**src/rtl/clk_period_meter.sv**
```systemverilog
// clk_period_meter: recovers the divide value N of a divided square wave by counting source cycles between its transitions
//   I_CLK      in   1  measurement clock, the divider's source clock
//   I_RST      in   1  synchronous active-high reset
//   I_SIG      in   1  square wave under measurement, may be asynchronous to I_CLK
//   O_N        out 32  last measured N (edge distance - 1), held between measurements
//   O_VALID    out  1  one-cycle pulse when O_N is updated
//   O_LOCK     out  1  high while the last LOCK_CNT+1 measurements were identical
//   O_TIMEOUT  out  1  one-cycle pulse on loss of signal
module clk_period_meter #(
   parameter int unsigned MAX_N    = 1000000,
   parameter int unsigned LOCK_CNT = 4
) (
   input  logic        I_CLK,
   input  logic        I_RST,
   input  logic        I_SIG,
   output logic [31:0] O_N,
   output logic        O_VALID,
   output logic        O_LOCK,
   output logic        O_TIMEOUT
);
   localparam int unsigned    MW     = $clog2(LOCK_CNT + 1);
   localparam logic [31:0]    MAX_C  = 32'(MAX_N);
   localparam logic [MW-1:0]  LOCK_M = MW'(LOCK_CNT);
   typedef enum logic [1:0] {IDLE, MEASURE, LOCKED} state_t;
   state_t        state;
   logic          sync1, sync2, hist, first;
   logic [2:0]    warm;
   logic [31:0]   count;
   logic [MW-1:0] match, match_nx;
   logic          edge_det, timeout;
   // warm masks edges until the history flop holds a genuinely synchronized sample,
   // so a static-high input at reset release is not mistaken for a transition
   always_comb begin
      edge_det = warm[2] && (sync2 != hist);
      timeout  = (state != IDLE) && !edge_det && (count == MAX_C);
      match_nx = (first || count != O_N) ? '0 : (match == LOCK_M) ? match : match + MW'(1);
   end
   always_ff @(posedge I_CLK) begin
      if (I_RST) begin
         sync1     <= 1'b0;
         sync2     <= 1'b0;
         hist      <= 1'b0;
         warm      <= '0;
         first     <= 1'b0;
         count     <= '0;
         match     <= '0;
         state     <= IDLE;
         O_N       <= '0;
         O_VALID   <= 1'b0;
         O_LOCK    <= 1'b0;
         O_TIMEOUT <= 1'b0;
      end else begin
         sync1     <= I_SIG;
         sync2     <= sync1;
         hist      <= sync2;
         warm      <= {warm[1:0], 1'b1};
         O_VALID   <= 1'b0;
         O_TIMEOUT <= 1'b0;
         if (state == IDLE) begin
            count <= '0;
            if (edge_det) begin
               state <= MEASURE;
               first <= 1'b1;
            end
         end else if (edge_det) begin
            // count holds distance-1 here; first marks a measurement with no predecessor to match
            count   <= '0;
            O_N     <= count;
            O_VALID <= 1'b1;
            first   <= 1'b0;
            match   <= match_nx;
            O_LOCK  <= (match_nx == LOCK_M);
            state   <= (match_nx == LOCK_M) ? LOCKED : MEASURE;
         end else if (timeout) begin
            count     <= '0;
            match     <= '0;
            O_N       <= '0;
            O_LOCK    <= 1'b0;
            O_TIMEOUT <= 1'b1;
            state     <= IDLE;
         end else begin
            count <= count + 32'd1;
         end
      end
   end
endmodule

```
**config.mk**
```make
export PLATFORM = ihp-sg13g2
export DESIGN_NAME = clk_period_meter
export DESIGN_NICKNAME = d
export VERILOG_FILES = /design/src/rtl/clk_period_meter.sv
export SDC_FILE = /design/constraint.sdc
export NUM_CORES = 1
export LEC_CHECK = 0
export ABC_AREA = 1
export BUFFER_PORTS_ARGS = -buffer_cell sg13g2_buf_2
export CAP_MARGIN = 20
export CELL_PAD_IN_SITES_DETAIL_PLACEMENT = 0
export CELL_PAD_IN_SITES_GLOBAL_PLACEMENT = 1
export CORE_MARGIN = 20
export CORE_UTILIZATION = 42
export DETAILED_ROUTE_END_ITERATION = 10
export PLACE_DENSITY = 0.74
export SLEW_MARGIN = 20
export SYNTH_ARGS = -nofsm -noshare
export SYNTH_HDL_FRONTEND = slang
export SYNTH_SLANG_ARGS = --single-unit
```
**constraint.sdc**
```tcl
create_clock -name I_CLK -period 2.09 [get_ports I_CLK]
set_clock_uncertainty 0.05 [all_clocks]
set_input_delay 0.5225 -clock I_CLK [delete_from_list [all_inputs] [get_ports I_CLK]]
set_output_delay 0.5225 -clock I_CLK [all_outputs]
set_load 0.01 [all_outputs]
```
**ihp-sg13g2_excerpts/config.mk**
```make
# Some lines of ihp-sg13g2/config.mk
# A value set with ?= is a default, which the design's own settings replace.
export DONT_USE_CELLS += \
sg13g2_lgcp_1 \
sg13g2_sighold \
sg13g2_slgcp_1 \
sg13g2_dfrbp_2
export IO_PLACER_V ?= Metal2
export IO_PLACER_H ?= Metal3
export CORE_MARGIN ?= 17.5
export PLACE_DENSITY ?= 0.65
export MIN_ROUTING_LAYER    ?= Metal2
export MAX_ROUTING_LAYER    ?= Metal5
```
**ihp-sg13g2_excerpts/tech.lef**
```lef
# Some lines of ihp-sg13g2/lef/sg13g2_tech.lef
LAYER Metal2
  TYPE ROUTING ;
  DIRECTION VERTICAL ;
  PITCH 0.48 ;
  WIDTH 0.20 ;
END Metal2
LAYER Metal3
  TYPE ROUTING ;
  DIRECTION HORIZONTAL ;
  PITCH 0.42 ;
  WIDTH 0.20 ;
END Metal3
LAYER Metal4
  TYPE ROUTING ;
  DIRECTION VERTICAL ;
  PITCH 0.48 ;
  WIDTH 0.20 ;
END Metal4
LAYER Metal5
  TYPE ROUTING ;
  DIRECTION HORIZONTAL ;
  PITCH 0.42 ;
  WIDTH 0.20 ;
END Metal5
# Some lines of ihp-sg13g2/lef/sg13g2_stdcell.lef
SITE CoreSite
  CLASS CORE ;
  SIZE 0.48 BY 3.78 ;
END CoreSite
```
**ihp-sg13g2_excerpts/setRC.tcl**
```tcl
# Some lines of ihp-sg13g2/setRC.tcl
# Resistance in kohm and capacitance in pF, per um of wire. Final timing uses extracted values instead.
set_layer_rc -layer Metal2 -resistance 2.53519E-03 -capacitance 1.69121E-04
set_layer_rc -layer Metal3 -resistance 1.54329E-03 -capacitance 1.82832E-04
set_layer_rc -layer Metal4 -resistance 6.31424E-04 -capacitance 1.66454E-04
set_layer_rc -layer Metal5 -resistance 6.84051E-04 -capacitance 8.57431E-05
set_wire_rc -signal -resistance 2.07259E-03 -capacitance 1.73072E-04
set_wire_rc -clock -resistance 2.48603E-03 -capacitance 1.44812E-04
```
**ihp-sg13g2_excerpts/cells.lib**
```liberty
/* An excerpt, not the whole library; the values are those that the flow read. It holds, for a
   selection of cell families, the type with the most total area after synthesis of the first run.
   It also covers part of the worst setup path after synthesis of the first run. Some of that path's
   arcs have their delay table, with only the index points near the path's slews and loads. Other
   cells, attributes and tables are omitted. */
/* ihp-sg13g2/lib/sg13g2_stdcell_typ_1p20V_25C.lib */
library (sg13g2_stdcell_typ_1p20V_25C) {
  delay_model : table_lookup;
  capacitive_load_unit (1,pf);
  leakage_power_unit : "1pW";
  time_unit : "1ns";
  voltage_unit : "1V";
  nom_temperature : 25;
  nom_voltage : 1.2;
  operating_conditions (sg13g2_stdcell_typ_1p20V_25C) {
    process : 1;
    temperature : 25;
    voltage : 1.2;
  }
  lu_table_template (TIMING_DELAY_7x7ds1) {
    variable_1 : input_net_transition;
    variable_2 : total_output_net_capacitance;
  }
  cell (sg13g2_dfrbpq_1) {
    area : 48.9888;
    cell_leakage_power : 510.516;
    pin (Q) {
      direction : "output";
      function : "IQ";
      max_capacitance : 0.3;
      timing () {
        related_pin : "CLK";
        timing_sense : non_unate;
        timing_type : rising_edge;
        cell_rise (TIMING_DELAY_7x7ds1) {
          index_1 ("0.0186, 0.0966");
          index_2 ("0.001, 0.0234, 0.039");
          values ( \
            "0.156312, 0.221556, 0.264872", \
            "0.193883, 0.259702, 0.303134" \
          );
        }
      }
    }
    pin (CLK) {
      direction : "input";
      capacitance : 0.00276968;
      rise_capacitance : 0.00296935;
      fall_capacitance : 0.00253673;
    }
    pin (D) {
      direction : "input";
      capacitance : 0.00141962;
      rise_capacitance : 0.00140953;
      fall_capacitance : 0.00142972;
    }
    pin (RESET_B) {
      direction : "input";
      capacitance : 0.00508666;
      rise_capacitance : 0.00509659;
      fall_capacitance : 0.00507838;
    }
    ff (IQ,IQN) {
      clear : "RESET_B'";
      clocked_on : "CLK";
      next_state : "D";
    }
  }
  cell (sg13g2_inv_1) {
    area : 5.4432;
    cell_leakage_power : 63.0032;
    pin (Y) {
      direction : "output";
      function : "!(A)";
      max_capacitance : 0.3;
    }
    pin (A) {
      direction : "input";
      capacitance : 0.00286745;
      rise_capacitance : 0.0029192;
      fall_capacitance : 0.00281571;
    }
  }
  cell (sg13g2_nand2_1) {
    area : 7.2576;
    cell_leakage_power : 81.2456;
    pin (Y) {
      direction : "output";
      function : "!(A*B)";
      max_capacitance : 0.3;
    }
    pin (A) {
      direction : "input";
      capacitance : 0.00288593;
      rise_capacitance : 0.00292764;
      fall_capacitance : 0.00284422;
    }
    pin (B) {
      direction : "input";
      capacitance : 0.00297812;
      rise_capacitance : 0.00309603;
      fall_capacitance : 0.0028602;
    }
  }
  cell (sg13g2_nand2_2) {
    area : 10.8864;
    pin (Y) {
      direction : "output";
      function : "!(A*B)";
      max_capacitance : 0.6;
      timing () {
        related_pin : "A";
        timing_sense : negative_unate;
        timing_type : combinational;
        cell_fall (TIMING_DELAY_7x7ds1) {
          index_1 ("0.0186, 0.0966, 0.174");
          index_2 ("0.001, 0.0468");
          values ( \
            "0.027759, 0.128487", \
            "0.0486642, 0.169885", \
            "0.0604594, 0.205843" \
          );
        }
      }
    }
    pin (A) {
      direction : "input";
      capacitance : 0.00559162;
      rise_capacitance : 0.00568422;
      fall_capacitance : 0.00549903;
    }
    pin (B) {
      direction : "input";
      capacitance : 0.00571313;
      rise_capacitance : 0.00595231;
      fall_capacitance : 0.00547395;
    }
  }
  cell (sg13g2_nand3_1) {
    area : 9.072;
    pin (Y) {
      direction : "output";
      function : "!(A*B*C)";
      max_capacitance : 0.3;
      timing () {
        related_pin : "B";
        timing_sense : negative_unate;
        timing_type : combinational;
        cell_fall (TIMING_DELAY_7x7ds1) {
          index_1 ("0.0186, 0.0966");
          index_2 ("0.001, 0.0234");
          values ( \
            "0.0533148, 0.188643", \
            "0.0793009, 0.223065" \
          );
        }
      }
    }
    pin (A) {
      direction : "input";
      capacitance : 0.00287977;
      rise_capacitance : 0.00291574;
      fall_capacitance : 0.0028438;
    }
    pin (B) {
      direction : "input";
      capacitance : 0.00300949;
      rise_capacitance : 0.00311491;
      fall_capacitance : 0.00290407;
    }
    pin (C) {
      direction : "input";
      capacitance : 0.00297917;
      rise_capacitance : 0.00310025;
      fall_capacitance : 0.00285809;
    }
  }
  cell (sg13g2_nand4_1) {
    area : 10.8864;
    pin (Y) {
      direction : "output";
      function : "!(A*B*C*D)";
      max_capacitance : 0.3;
      timing () {
        related_pin : "A";
        timing_sense : negative_unate;
        timing_type : combinational;
        cell_fall (TIMING_DELAY_7x7ds1) {
          index_1 ("0.0966, 0.174");
          index_2 ("0.001, 0.0234");
          values ( \
            "0.0832838, 0.269501", \
            "0.101703, 0.302745" \
          );
        }
      }
    }
    pin (A) {
      direction : "input";
      capacitance : 0.00287103;
      rise_capacitance : 0.00290247;
      fall_capacitance : 0.00283958;
    }
    pin (B) {
      direction : "input";
      capacitance : 0.00301034;
      rise_capacitance : 0.00310698;
      fall_capacitance : 0.00291369;
    }
    pin (C) {
      direction : "input";
      capacitance : 0.00302907;
      rise_capacitance : 0.00313842;
      fall_capacitance : 0.00291972;
    }
    pin (D) {
      direction : "input";
      capacitance : 0.00299934;
      rise_capacitance : 0.00312127;
      fall_capacitance : 0.00287742;
    }
  }
  cell (sg13g2_nor2_1) {
    area : 7.2576;
    cell_leakage_power : 82.9235;
    pin (Y) {
      direction : "output";
      function : "!(A+B)";
      max_capacitance : 0.3;
    }
    pin (A) {
      direction : "input";
      capacitance : 0.00304068;
      rise_capacitance : 0.00301218;
      fall_capacitance : 0.00306918;
    }
    pin (B) {
      direction : "input";
      capacitance : 0.00291906;
      rise_capacitance : 0.00299277;
      fall_capacitance : 0.00284534;
    }
  }
  cell (sg13g2_nor2_2) {
    area : 10.8864;
    pin (Y) {
      direction : "output";
      function : "!(A+B)";
      max_capacitance : 0.3;
      timing () {
        related_pin : "B";
        timing_sense : negative_unate;
        timing_type : combinational;
        cell_rise (TIMING_DELAY_7x7ds1) {
          index_1 ("0.0186, 0.0966, 0.174");
          index_2 ("0.001, 0.0234, 0.039");
          values ( \
            "0.0310609, 0.0993172, 0.144975", \
            "0.0515849, 0.133242, 0.179925", \
            "0.062146, 0.161613, 0.212425" \
          );
        }
      }
    }
    pin (A) {
      direction : "input";
      capacitance : 0.00580332;
      rise_capacitance : 0.0057576;
      fall_capacitance : 0.00584904;
    }
    pin (B) {
      direction : "input";
      capacitance : 0.00560432;
      rise_capacitance : 0.00575112;
      fall_capacitance : 0.00545751;
    }
  }
  cell (sg13g2_nor3_2) {
    area : 16.3296;
    pin (Y) {
      direction : "output";
      function : "!(A+B+C)";
      max_capacitance : 0.6;
      timing () {
        related_pin : "C";
        timing_sense : negative_unate;
        timing_type : combinational;
        cell_rise (TIMING_DELAY_7x7ds1) {
          index_1 ("0.0186, 0.0966, 0.174, 0.3294");
          index_2 ("0.001, 0.0468, 0.078");
          values ( \
            "0.0462979, 0.253526, 0.390759", \
            "0.0695274, 0.282839, 0.420789", \
            "0.0837911, 0.313448, 0.451341", \
            "0.103388, 0.372808, 0.514885" \
          );
        }
      }
    }
    pin (A) {
      direction : "input";
      capacitance : 0.00575969;
      rise_capacitance : 0.00569391;
      fall_capacitance : 0.00582547;
    }
    pin (B) {
      direction : "input";
      capacitance : 0.0057518;
      rise_capacitance : 0.00575015;
      fall_capacitance : 0.00575344;
    }
    pin (C) {
      direction : "input";
      capacitance : 0.00557185;
      rise_capacitance : 0.00574315;
      fall_capacitance : 0.00540054;
    }
  }
  cell (sg13g2_o21ai_1) {
    area : 9.072;
    cell_leakage_power : 126.64;
    pin (Y) {
      direction : "output";
      function : "!((A1+A2)*B1)";
      max_capacitance : 0.3;
    }
    pin (A1) {
      direction : "input";
      capacitance : 0.00337155;
      rise_capacitance : 0.00346418;
      fall_capacitance : 0.00327892;
    }
    pin (A2) {
      direction : "input";
      capacitance : 0.0033406;
      rise_capacitance : 0.00352754;
      fall_capacitance : 0.00315366;
    }
    pin (B1) {
      direction : "input";
      capacitance : 0.00320963;
      rise_capacitance : 0.00329962;
      fall_capacitance : 0.00311964;
    }
  }
}
```
Use of the excerpt's cells after synthesis of the first run
cells by type
  cell                           count  total area (µm²)
  dfrbpq_1                       79     3870.1
  nand2_1                        61     442.7
  nor2_1                         59     428.2
  inv_1                          70     381.0
  o21ai_1                        38     344.7
  nand4_1                        12     130.6
  nor3_2                         7      114.3
  nand3_1                        6      54.4
  nor2_2                         2      21.8
  nand2_2                        1      10.9
  types not in the excerpt (15)  101    1017.5
  all cells                      436    6816.4

Cell delays on the worst setup path before layout of the first run
Ideal clock, no wire load.

start of the path
  path kind = reg2reg
  launch clock arrival = 0.0000 ns

arc by arc
  cell      timing arc  transitions  slew at the input (ns)  output load (pF)  cell delay (ns)
  dfrbpq_1  CLK->Q      rise->rise   0.0000                  0.0184            0.1978
  nand3_1   B->Y        rise->fall   0.0838                  0.0111            0.1390
  nor3_2    C->Y        fall->rise   0.1209                  0.0118            0.1255
  nand4_1   A->Y        rise->fall   0.1225                  0.0111            0.1753
  nor3_2    C->Y        fall->rise   0.1661                  0.0118            0.1360
  nand4_1   A->Y        rise->fall   0.1286                  0.0111            0.1773
  nor3_2    C->Y        fall->rise   0.1670                  0.0177            0.1659
  nand4_1   A->Y        rise->fall   0.1624                  0.0138            0.2126
  nor3_2    C->Y        fall->rise   0.1984                  0.0146            0.1569
  nand2_2   A->Y        rise->fall   0.1490                  0.0226            0.1215
  nor2_2    B->Y        fall->rise   0.0973                  0.0059            0.0696
  nand3_1   A->Y        rise->fall   0.0564                  0.0022            0.0641
  nor2b_1   B_N->Y      fall->fall   0.0504                  0.0014            0.0736

at the end point
  data arrival time = 1.8150 ns
  data required time = 1.9222 ns
  path slack = 0.1072 ns

==> impl_metrics.env, run 1 <==
export IMPL_synth_warnings=1
export IMPL_rrSetupSlack_ns=0.10
export IMPL_arrival_ns=2.16
export IMPL_dr_pass1_iters=4
export IMPL_row_count=32
export IMPL_mostFrequentLayoutCell="tiehi"
export IMPL_r2r_cells=13
export IMPL_placed_cells=565
export IMPL_cp_data_required_time_ns=2.26
export IMPL_syn_avg_cell_area_um2=15.6
export IMPL_placedInstanceArea_um2=7830
export IMPL_ir_worst_vdd_v=0.00698
export IMPL_gr_total_overflow=0
export IMPL_crit_chain="nand3_1 > nor3_2 > nand4_1 > nor3_2 > nand4_1 > buf_2 > nor3_2 > nand4_1 > nor3_2 > nand2_2 > buf_1 > o21ai_1 > a21oi_1"
export IMPL_synth_cell_types=25
export IMPL_via_per_inst=5.27
export IMPL_hold_slack_ns=0.209
export IMPL_synth_seq_cells=79
export IMPL_synthTopCellsByArea="dfrbpq_1, nand2_1, nor2_1, inv_1, o21ai_1"
export IMPL_clkTransAtPathRegs_ns=0.04
export IMPL_cpMostUsedCell="nor3_2"
export IMPL_drc=0
export IMPL_gp_congestion=0.481
export IMPL_fp_dieH_um=167
export IMPL_max_slew_margin_pct=84.5
export IMPL_status="complete, but fails checks"
export IMPL_drv_fanout=1
export IMPL_finalInstanceArea_um2=8310
export IMPL_grt_pass1_vias=3200
export IMPL_maxCapViolations=0
export IMPL_cpPeakStageDelay_ns=0.22
export IMPL_period_needed_ns=1.99
export IMPL_final_cell_mix="tiehi, dfrbpq_1, inv_1"
export IMPL_r2r_start="count[0]$_SDFF_PP0_"
export IMPL_port_buffers=37
export IMPL_dr_wl_metal4_um=148
export IMPL_hold_viol_final=0
export IMPL_power_mw=3.06
export IMPL_crit_type="reg2reg"
export IMPL_tap_cells=0
export IMPL_violations="fanout limit"
export IMPL_clkLatencyLatePin_ns=0.34
export IMPL_powerDensity_nw_per_um2=368
export IMPL_critical_path_slowest_cell="dfrbpq_2"
export IMPL_finalCritPeriodShare_pct=95.2
export IMPL_layout_drive_gt1_share_pct=13.1
export IMPL_fin_cells=589
export IMPL_cts_tree="built"
export IMPL_start_util_pct=44.3
export IMPL_leakagePower_nw=469
export IMPL_numCtsBuffers=17
export IMPL_grt_max_degree=17
export IMPL_setup_tns_ns=0
export IMPL_dp_hpwl_um=10600
export IMPL_grt_pass1_wl_um=20800
export IMPL_hold_path_depth=1
export IMPL_synth_largest_area_cell="dfrbpq_1"
export IMPL_hp_class="reg2reg"
export IMPL_clock_sinks=79
export IMPL_worst_slew_pin_slew_ns=0.389
export IMPL_io_pins=38
export IMPL_wl_per_cell_um=22.3
export IMPL_die_w_um=167
export IMPL_worstReg2RegEnd="count[28]$_SDFF_PP0_"
export IMPL_routed_wl_um=13100
export IMPL_ys_seq_area_share_pct=56.8
export IMPL_route_metal3_wl_um=6100
export IMPL_drt_iter0_markers=143
export IMPL_final_util_pct=54.0
export IMPL_syn2layout_area_growth_pct=21.9
export IMPL_via_count=3102
export IMPL_metal2_length_um=6880
export IMPL_drv_slew=0
export IMPL_clock_fmax_ghz=0.503
export IMPL_root_buffer="buf_4"
export IMPL_hold_path_endpoint="warm[1]$_SDFF_PP0_"
export IMPL_clockBufferDepth=2
export IMPL_die_area_um2=28000
export IMPL_final_setup_worst_slack_ns=0.101
export IMPL_final_antenna_net_count=0
export IMPL_grt_total_usage_pct=6.68
export IMPL_synth_top_area_share_pct=56.8
export IMPL_h_tree_depth=4
export IMPL_syn_cell_area_um2=6820
export IMPL_cp_max_fo=6
export IMPL_antenna_found_initial=0
export IMPL_netlist_instances=436
export IMPL_antenna_diode_count=0
export IMPL_setup_viol=0
export IMPL_worst_setup_path_end_kind="register"
export IMPL_place_ws_ns=0.0801
export IMPL_core_um2=15400
export IMPL_startpoint_type="register"
export IMPL_worstHoldStart="warm[0]$_DFF_P_"
export IMPL_fin_nets=593
area by class of cell:
class                      count  area (um^2)
multi-input combinational    276         2510
tie                           79          573
fill                         919         7080
sequential                    79         3880
clock buffer                  17          392
timing repair buffer          66          564
clock inverter                 1         5.44
inverter                      71          388
report_power, final:
part,switching (mW),internal [mW]
sequential,0.00123,2.05
combinational,0.0291,0.00800
clock,0.393,0.579
total,0.424,2.64
what timing repair did:
action | in CTS | in global routing
gates resized for setup | 0 | 6
setup buffers | 0 | 6
hold buffers | 0 | 0
endpoints found under the setup margin | 0 | 9
critical path, delay by kind of cell, from the launching register on:
kind | cells | cell delay (ns)
simple gates | 9 | 1.24
flops | 1 | 0.22
buf+inv | 2 | 0.21
compound gates | 2 | 0.14
per-layer routing:
layer / share of wire, % / global-route usage, %
Metal3: 46 / 11.1
Metal5: 0 / 0
Metal2: 52 / 16.2
Metal4: 1.1 / 0
how the worst max path moves through the flow:
stage / startpoint / to / slack, ns / cells after the start
3_3_place_gp: count[1]$_SDFF_PP0_ / count[31]$_SDFF_PP0_ / 0.15 / 12
2_1_floorplan: count[1]$_SDFF_PP0_ / count[31]$_SDFF_PP0_ / 0.11 / 12
6_report: count[0]$_SDFF_PP0_ / count[28]$_SDFF_PP0_ / 0.10 / 13
5_1_grt: count[0]$_SDFF_PP0_ / count[31]$_SDFF_PP0_ / -0.07 / 13
4_1_cts: count[1]$_SDFF_PP0_ / count[31]$_SDFF_PP0_ / 0.05 / 12
3_5_place_dp: count[1]$_SDFF_PP0_ / count[30]$_SDFF_PP0_ / 0.08 / 12
state kept, by name (all words and copies together) (netlist names), 2 cells and up:
name / flops
warm: 3
O_N: 32
match: 3
count: 32
state: 2
synthesized netlist by cell type:
master	n
a21oi_1	9
buf_1	9
xnor2_1	6
xor2_1	2
nor3_1	27
dfrbpq_1	79
nor4_1	11
nand2b_1	5
nand4_1	12
nand2_1	61
tiehi	1
and2_1	2
inv_1	70
a221oi_1	5
nand3b_1	4
nand3_1	6
a22oi_1	9
or2_1	2
inv_2	1
nor2_1	59
o21ai_1	38
nor2_2	2
nand2_2	1
nor3_2	7
nor2b_1	8
logic make-up after synthesis:
group	Yosys count	share of synthesized area, %
flip-flops	79	56.8
other	1	0.106
AND/OR/NAND/NOR	207	26.0
AO/OA/AOI/OAI	61	8.75
XOR/XNOR	8	1.70
buffers and inverters	80	6.65
(Power assumes the default switching activity.)
==> run 2: changes to the inputs <==
--- a/config.mk
+++ b/config.mk
@@ -13,7 +13,8 @@
 export CORE_MARGIN = 20
 export CORE_UTILIZATION = 42
 export DETAILED_ROUTE_END_ITERATION = 10
-export PLACE_DENSITY = 0.74
+export GPL_TIMING_DRIVEN = 1
+export PLACE_DENSITY = 0.77
 export SLEW_MARGIN = 20
 export SYNTH_ARGS = -nofsm -noshare
 export SYNTH_HDL_FRONTEND = slang
==> run 2 against run 1 <==
Against the previous run: power shrank 0.21%; first-iteration DRC count grew 6.3%; combinational power grew 2%; clock power shrank 0.7%; die area is the same; critical endpoint is now count[30]$_SDFF_PP0_; count of clock-buffer cells in the layout is the same; fmax grew 2.7%; hold slack gained 0.0010 ns; critical path depth is the same; cell area shrank 0.17%; core utilization shrank 0.094 points; the run still ends with fanout limit unresolved.
==> impl_metrics.env, run 2 (synthesis gave the netlist of run 1 again) <==
export IMPL_status="complete, but fails checks"
export IMPL_violations="fanout limit"
export IMPL_worst_slew_pin_slew_ns=0.304
export IMPL_hold_path_depth=1
export IMPL_grt_total_usage_pct=6.57
export IMPL_syn2layout_area_growth_pct=21.6
export IMPL_layout_drive_gt1_share_pct=12.2
export IMPL_routed_wl_um=13000
export IMPL_path_delay_family="simple AND/OR/NAND/NOR gates"
export IMPL_path_buf_inv=1
export IMPL_drt_iter0_markers=152
export IMPL_die_area_um2=28000
export IMPL_dr_pass1_iters=4
export IMPL_cpMostUsedCell="nor3_2"
export IMPL_fin_nets=594
export IMPL_grt_pass1_wl_um=20800
export IMPL_clockBufferDepth=2
export IMPL_gr_total_overflow=0
export IMPL_final_cell_mix="tiehi, dfrbpq_1, inv_1"
export IMPL_hold_viol_final=0
export IMPL_clkTransAtPathRegs_ns=0.03
export IMPL_leakagePower_nw=471
export IMPL_via_count=3100
export IMPL_cp_max_fo=5
export IMPL_startpoint_type="register"
export IMPL_r2r_cells=13
export IMPL_wl_per_cell_um=22.1
export IMPL_grt_max_degree=17
export IMPL_grt_pass1_vias=3216
export IMPL_gp_congestion=0.474
export IMPL_route_metal3_wl_um=5940
export IMPL_grtUsagemetal4_pct=0
export IMPL_maxCapViolations=0
export IMPL_max_slew_margin_pct=87.9
export IMPL_cp_data_required_time_ns=2.26
export IMPL_placed_cells=567
export IMPL_reg_top3="O_N: 32 flops, count: 32 flops"
export IMPL_row_count=32
export IMPL_antenna_diode_count=0
export IMPL_via_per_inst=5.25
export IMPL_fill_cells=901
export IMPL_core_um2=15400
export IMPL_cts_tree="built"
export IMPL_hp_class="reg2reg"
export IMPL_final_antenna_net_count=0
export IMPL_crit_chain="nand3_1 > nor3_2 > nand4_1 > nor3_2 > nand4_1 > buf_2 > nor3_2 > nand4_1 > nor3_2 > nand2_2 > nor3_2 > nor2_1 > nor2_2"
export IMPL_use_metal3_pct=10.9
export IMPL_port_buffers=37
export IMPL_start_util_pct=44.3
export IMPL_period_needed_ns=1.94
export IMPL_setup_viol=0
export IMPL_clock_sinks=79
export IMPL_powerDensity_nw_per_um2=368
export IMPL_io_pins=38
export IMPL_root_buffer="buf_4"
export IMPL_drv_fanout=1
export IMPL_fin_cells=590
export IMPL_finalCritPeriodShare_pct=92.7
export IMPL_antenna_found_initial=0
export IMPL_arrival_ns=2.11
export IMPL_numCtsBuffers=17
export IMPL_crit_type="reg2reg"
export IMPL_cts_hold_buf=0
export IMPL_cp_depth=13
export IMPL_critical_path_slowest_cell="dfrbpq_2"
export IMPL_clkLatencyLatePin_ns=0.34
export IMPL_hold_slack_ns=0.210
export IMPL_worst_setup_path_end_kind="register"
export IMPL_dr_wl_metal4_um=168
export IMPL_metal2_length_um=6900
export IMPL_tap_cells=0
export IMPL_die_w_um=167
export IMPL_cpPeakStageDelay_ns=0.21
export IMPL_ir_worst_vdd_v=0.00430
export IMPL_globalRoutemetal2Util_pct=16.0
export IMPL_clock_fmax_ghz=0.516
export IMPL_mostFrequentLayoutCell="tiehi"
export IMPL_setup_tns_ns=0
export IMPL_dp_hpwl_um=10500
export IMPL_drc=0
export IMPL_h_tree_depth=4
export IMPL_drv_slew=0
export IMPL_top_usage_layer="Metal2"
export IMPL_fp_dieH_um=167
-- run 2: cell types whose count changed in the layout (fill, tap and decap cells not counted), sizes merged --
cell,change
buf,+1
-- run 2: worst paths after layout --
| kind | from | end | slack [ns] |
|---|---|---|---|
| max | count[2]$_SDFF_PP0_ | count[30]$_SDFF_PP0_ | 0.15 |
| min | warm[1]$_SDFF_PP0_ | warm[2]$_SDFF_PP0_ | 0.21 |
| min reg2reg | warm[1]$_SDFF_PP0_ | warm[2]$_SDFF_PP0_ | 0.21 |
| max reg2reg | count[2]$_SDFF_PP0_ | count[30]$_SDFF_PP0_ | 0.15 |
-- run 2: power by group --
group / internal, mW / switching [mW]
combinational: 0.00862 / 0.0293
clock: 0.578 / 0.386
sequential: 2.05 / 0.00122
-- run 2: through the flow --
step | worst slack (ns) | total power [mW] | area [um^2] | util [%]
floorplan | 0.107 | 2.10 | 7380 | -
global placement | 0.140 | 2.11 | 7850 | 51.0
detailed placement | 0.0875 | 2.11 | 7850 | 51.0
CTS | 0.0696 | 3.07 | 8250 | 53.6
global route | -0.0194 | 3.14 | 8290 | 53.9
finish | 0.153 | 3.05 | 8290 | 53.9
-- run 2: worst reg2reg max path: cells and delay by family (launching register included) --
kind | cells | stage delay [ns]
simple gates | 12 | 1.45
flops | 1 | 0.21
buf+inv | 1 | 0.12
-- run 2: final cells by class --
class	count	area (um^2)	area share [%]
multi-input combinational	276	2490	30.0
tie	79	573	6.91
clock inverter	1	5.44	0.0656
inverter	71	388	4.68
timing repair buffer	67	575	6.94
clock buffer	17	392	4.73
sequential	79	3870	46.7
-- run 2: repair_timing --
item / 4_1_cts / 5_1_grt
gates resized for setup: 0 / 1
endpoints found under the setup margin: 0 / 9
setup buffers: 0 / 5
-- run 2: per-layer routing --
layer	vias up	share of wire [%]
Metal1	1725	-
Metal2	1349	53
Metal3	26	46
Metal4	0	1.3
Metal5	-	0
==> run 3: changes to the inputs <==
--- a/config.mk
+++ b/config.mk
@@ -10,12 +10,14 @@
 export CAP_MARGIN = 20
 export CELL_PAD_IN_SITES_DETAIL_PLACEMENT = 0
 export CELL_PAD_IN_SITES_GLOBAL_PLACEMENT = 1
+export CORE_ASPECT_RATIO = 1.1
 export CORE_MARGIN = 20
 export CORE_UTILIZATION = 42
 export DETAILED_ROUTE_END_ITERATION = 10
 export GPL_TIMING_DRIVEN = 1
-export PLACE_DENSITY = 0.77
+export PLACE_DENSITY = 0.78
 export SLEW_MARGIN = 20
 export SYNTH_ARGS = -nofsm -noshare
 export SYNTH_HDL_FRONTEND = slang
 export SYNTH_SLANG_ARGS = --single-unit
+export TNS_END_PERCENT = 20
==> run 3 against run 2 <==
Against the previous run: the run still ends with fanout limit unresolved; worst setup slack worse by 0.15 ns; largest power group unchanged; final cell count rose by 1.5%; first-iteration DRC count shrank 2.0%; critical endpoint is now count[31]$_SDFF_PP0_; critical path type unchanged; core utilization is 0.11 points lower.
==> impl_metrics.env, run 3 (synthesis gave the netlist of run 1 again) <==
export IMPL_status="complete, but fails checks"
export IMPL_violations="fanout limit"
export IMPL_grt_pass1_vias=3308
export IMPL_row_count=34
export IMPL_cp_max_fo=4
export IMPL_clock_sinks=79
export IMPL_drc=0
export IMPL_critical_path_slowest_cell="dfrbpq_1"
export IMPL_finalCritPeriodShare_pct=99.7
export IMPL_arrival_ns=2.26
export IMPL_syn2layout_area_growth_pct=22.7
export IMPL_ir_worst_vdd_v=0.00373
export IMPL_drv_slew=0
export IMPL_startpoint_type="register"
export IMPL_reg_top3="O_N: 32 flops, count: 32 flops"
export IMPL_root_buffer="buf_4"
export IMPL_cpMostUsedCell="nor3_2"
export IMPL_clkLatencyLatePin_ns=0.34
export IMPL_fill_cells=928
export IMPL_wl_per_cell_um=22.5
export IMPL_route_metal3_wl_um=6060
export IMPL_crit_type="reg2reg"
export IMPL_metal2_length_um=6960
export IMPL_tap_cells=0
export IMPL_grt_total_usage_pct=6.72
export IMPL_final_util_pct=53.8
export IMPL_cts_tree="built"
export IMPL_crit_chain="nand3_1 > nor3_2 > nand4_1 > nor3_2 > nand4_1 > buf_2 > nor3_2 > nand4_1 > buf_2 > nor3_2 > nand2_2 > buf_1 > nor2_2 > nand3_1 > nor2b_1"
export IMPL_h_tree_depth=4
export IMPL_final_antenna_net_count=0
export IMPL_powerDensity_nw_per_um2=366
export IMPL_start_util_pct=43.8
export IMPL_power_mw=3.06
export IMPL_via_per_inst=5.42
export IMPL_path_buf_inv=3
export IMPL_fp_dieH_um=174
export IMPL_cts_hold_buf=0
export IMPL_hold_viol_final=0
export IMPL_final_setup_worst_slack_ns=0.00725
export IMPL_setup_viol=0
export IMPL_port_buffers=37
export IMPL_antenna_found_initial=0
export IMPL_numCtsBuffers=17
export IMPL_clockBufferDepth=2
export IMPL_cp_data_required_time_ns=2.26
export IMPL_grt_max_degree=17
export IMPL_cpPeakStageDelay_ns=0.19
export IMPL_dr_wl_metal4_um=430
export IMPL_layout_drive_gt1_share_pct=12.0
export IMPL_antenna_diode_count=0
export IMPL_path_delay_family="simple AND/OR/NAND/NOR gates"
export IMPL_die_w_um=161
export IMPL_dp_hpwl_um=10500
export IMPL_die_area_um2=28000
export IMPL_core_um2=15500
export IMPL_dr_pass1_iters=4
export IMPL_gr_total_overflow=0
export IMPL_period_needed_ns=2.08
export IMPL_leakagePower_nw=476
export IMPL_place_ws_ns=0.00323
export IMPL_io_pins=38
export IMPL_max_slew_margin_pct=84.7
export IMPL_worst_setup_path_end_kind="register"
export IMPL_drt_iter0_markers=149
export IMPL_via_count=3244
export IMPL_routed_wl_um=13500
export IMPL_rsz0062_at_grt="true"
export IMPL_mostFrequentLayoutCell="tiehi"
export IMPL_drv_fanout=1
export IMPL_hp_class="reg2reg"
export IMPL_clock_fmax_ghz=0.480
export IMPL_gp_congestion=0.486
export IMPL_hold_slack_ns=0.210
export IMPL_rrSetupSlack_ns=0.007
export IMPL_maxCapViolations=0
export IMPL_fin_nets=603
export IMPL_grt_pass1_wl_um=21200
export IMPL_clkTransAtPathRegs_ns=0.03
export IMPL_worst_slew_pin_slew_ns=0.383
export IMPL_final_cell_mix="tiehi, dfrbpq_1, inv_1"
==> run 3: cell types whose count changed in the layout (fill, tap and decap cells not counted), sizes merged <==
cell	change
buf	+9
==> run 3: path summary, 6_finish.rpt <==
check | end | start | cells past startpoint
min | warm[2]$_SDFF_PP0_ | warm[1]$_SDFF_PP0_ | 1
max reg2reg | count[31]$_SDFF_PP0_ | count[0]$_SDFF_PP0_ | 15
max | count[31]$_SDFF_PP0_ | count[0]$_SDFF_PP0_ | 15
min reg2reg | warm[2]$_SDFF_PP0_ | warm[1]$_SDFF_PP0_ | 1
==> run 3: repair_timing <==
item,4_1_cts,5_1_grt
endpoints found under the setup margin,2,9
resized for setup,0,3
setup buffers,2,12
pin swaps,1,6
==> run 3: layout make-up <==
type	count	area, um^2	share of cell area (%)
tie	79	573	6.86
clock buffer	17	392	4.69
clock inverter	1	5.44	0.0651
inverter	71	388	4.64
timing repair buffer	76	642	7.68
multi-input combinational	276	2490	29.7
sequential	79	3870	46.3
==> run 3: through the flow <==
stage | TNS [ns] | area [um^2] | cells
floorplan | 0 | 7380 | 514
global placement | 0 | 7840 | 567
detailed placement | 0 | 7840 | 567
CTS | 0 | 8250 | 587
global route | -0.831 | 8360 | 599
finish | 0 | 8360 | 599
==> run 3: worst register-to-register path: cells and delay by family, from the launching register on <==
| family | cells | stage delay, ns |
|---|---|---|
| flip-flops | 1 | 0.19 |
| AND/OR/NAND/NOR | 12 | 1.40 |
| buffers and inverters | 3 | 0.33 |
==> run 3: power by group <==
part	internal, mW	switching, mW
clock network	0.578	0.392
registers	2.05	0.00123
logic	0.00725	0.0300
total	2.63	0.423
==> run 3: routing by layer <==
| layer | track usage [%] | vias to the layer above | share of wire, % |
|---|---|---|---|
| Metal1 | - | 1746 | - |
| Metal3 | 10.7 | 75 | 45 |
| Metal4 | 0.0319 | 0 | 3.2 |
| Metal2 | 16.8 | 1423 | 52 |
| Metal5 | 0 | - | 0 |
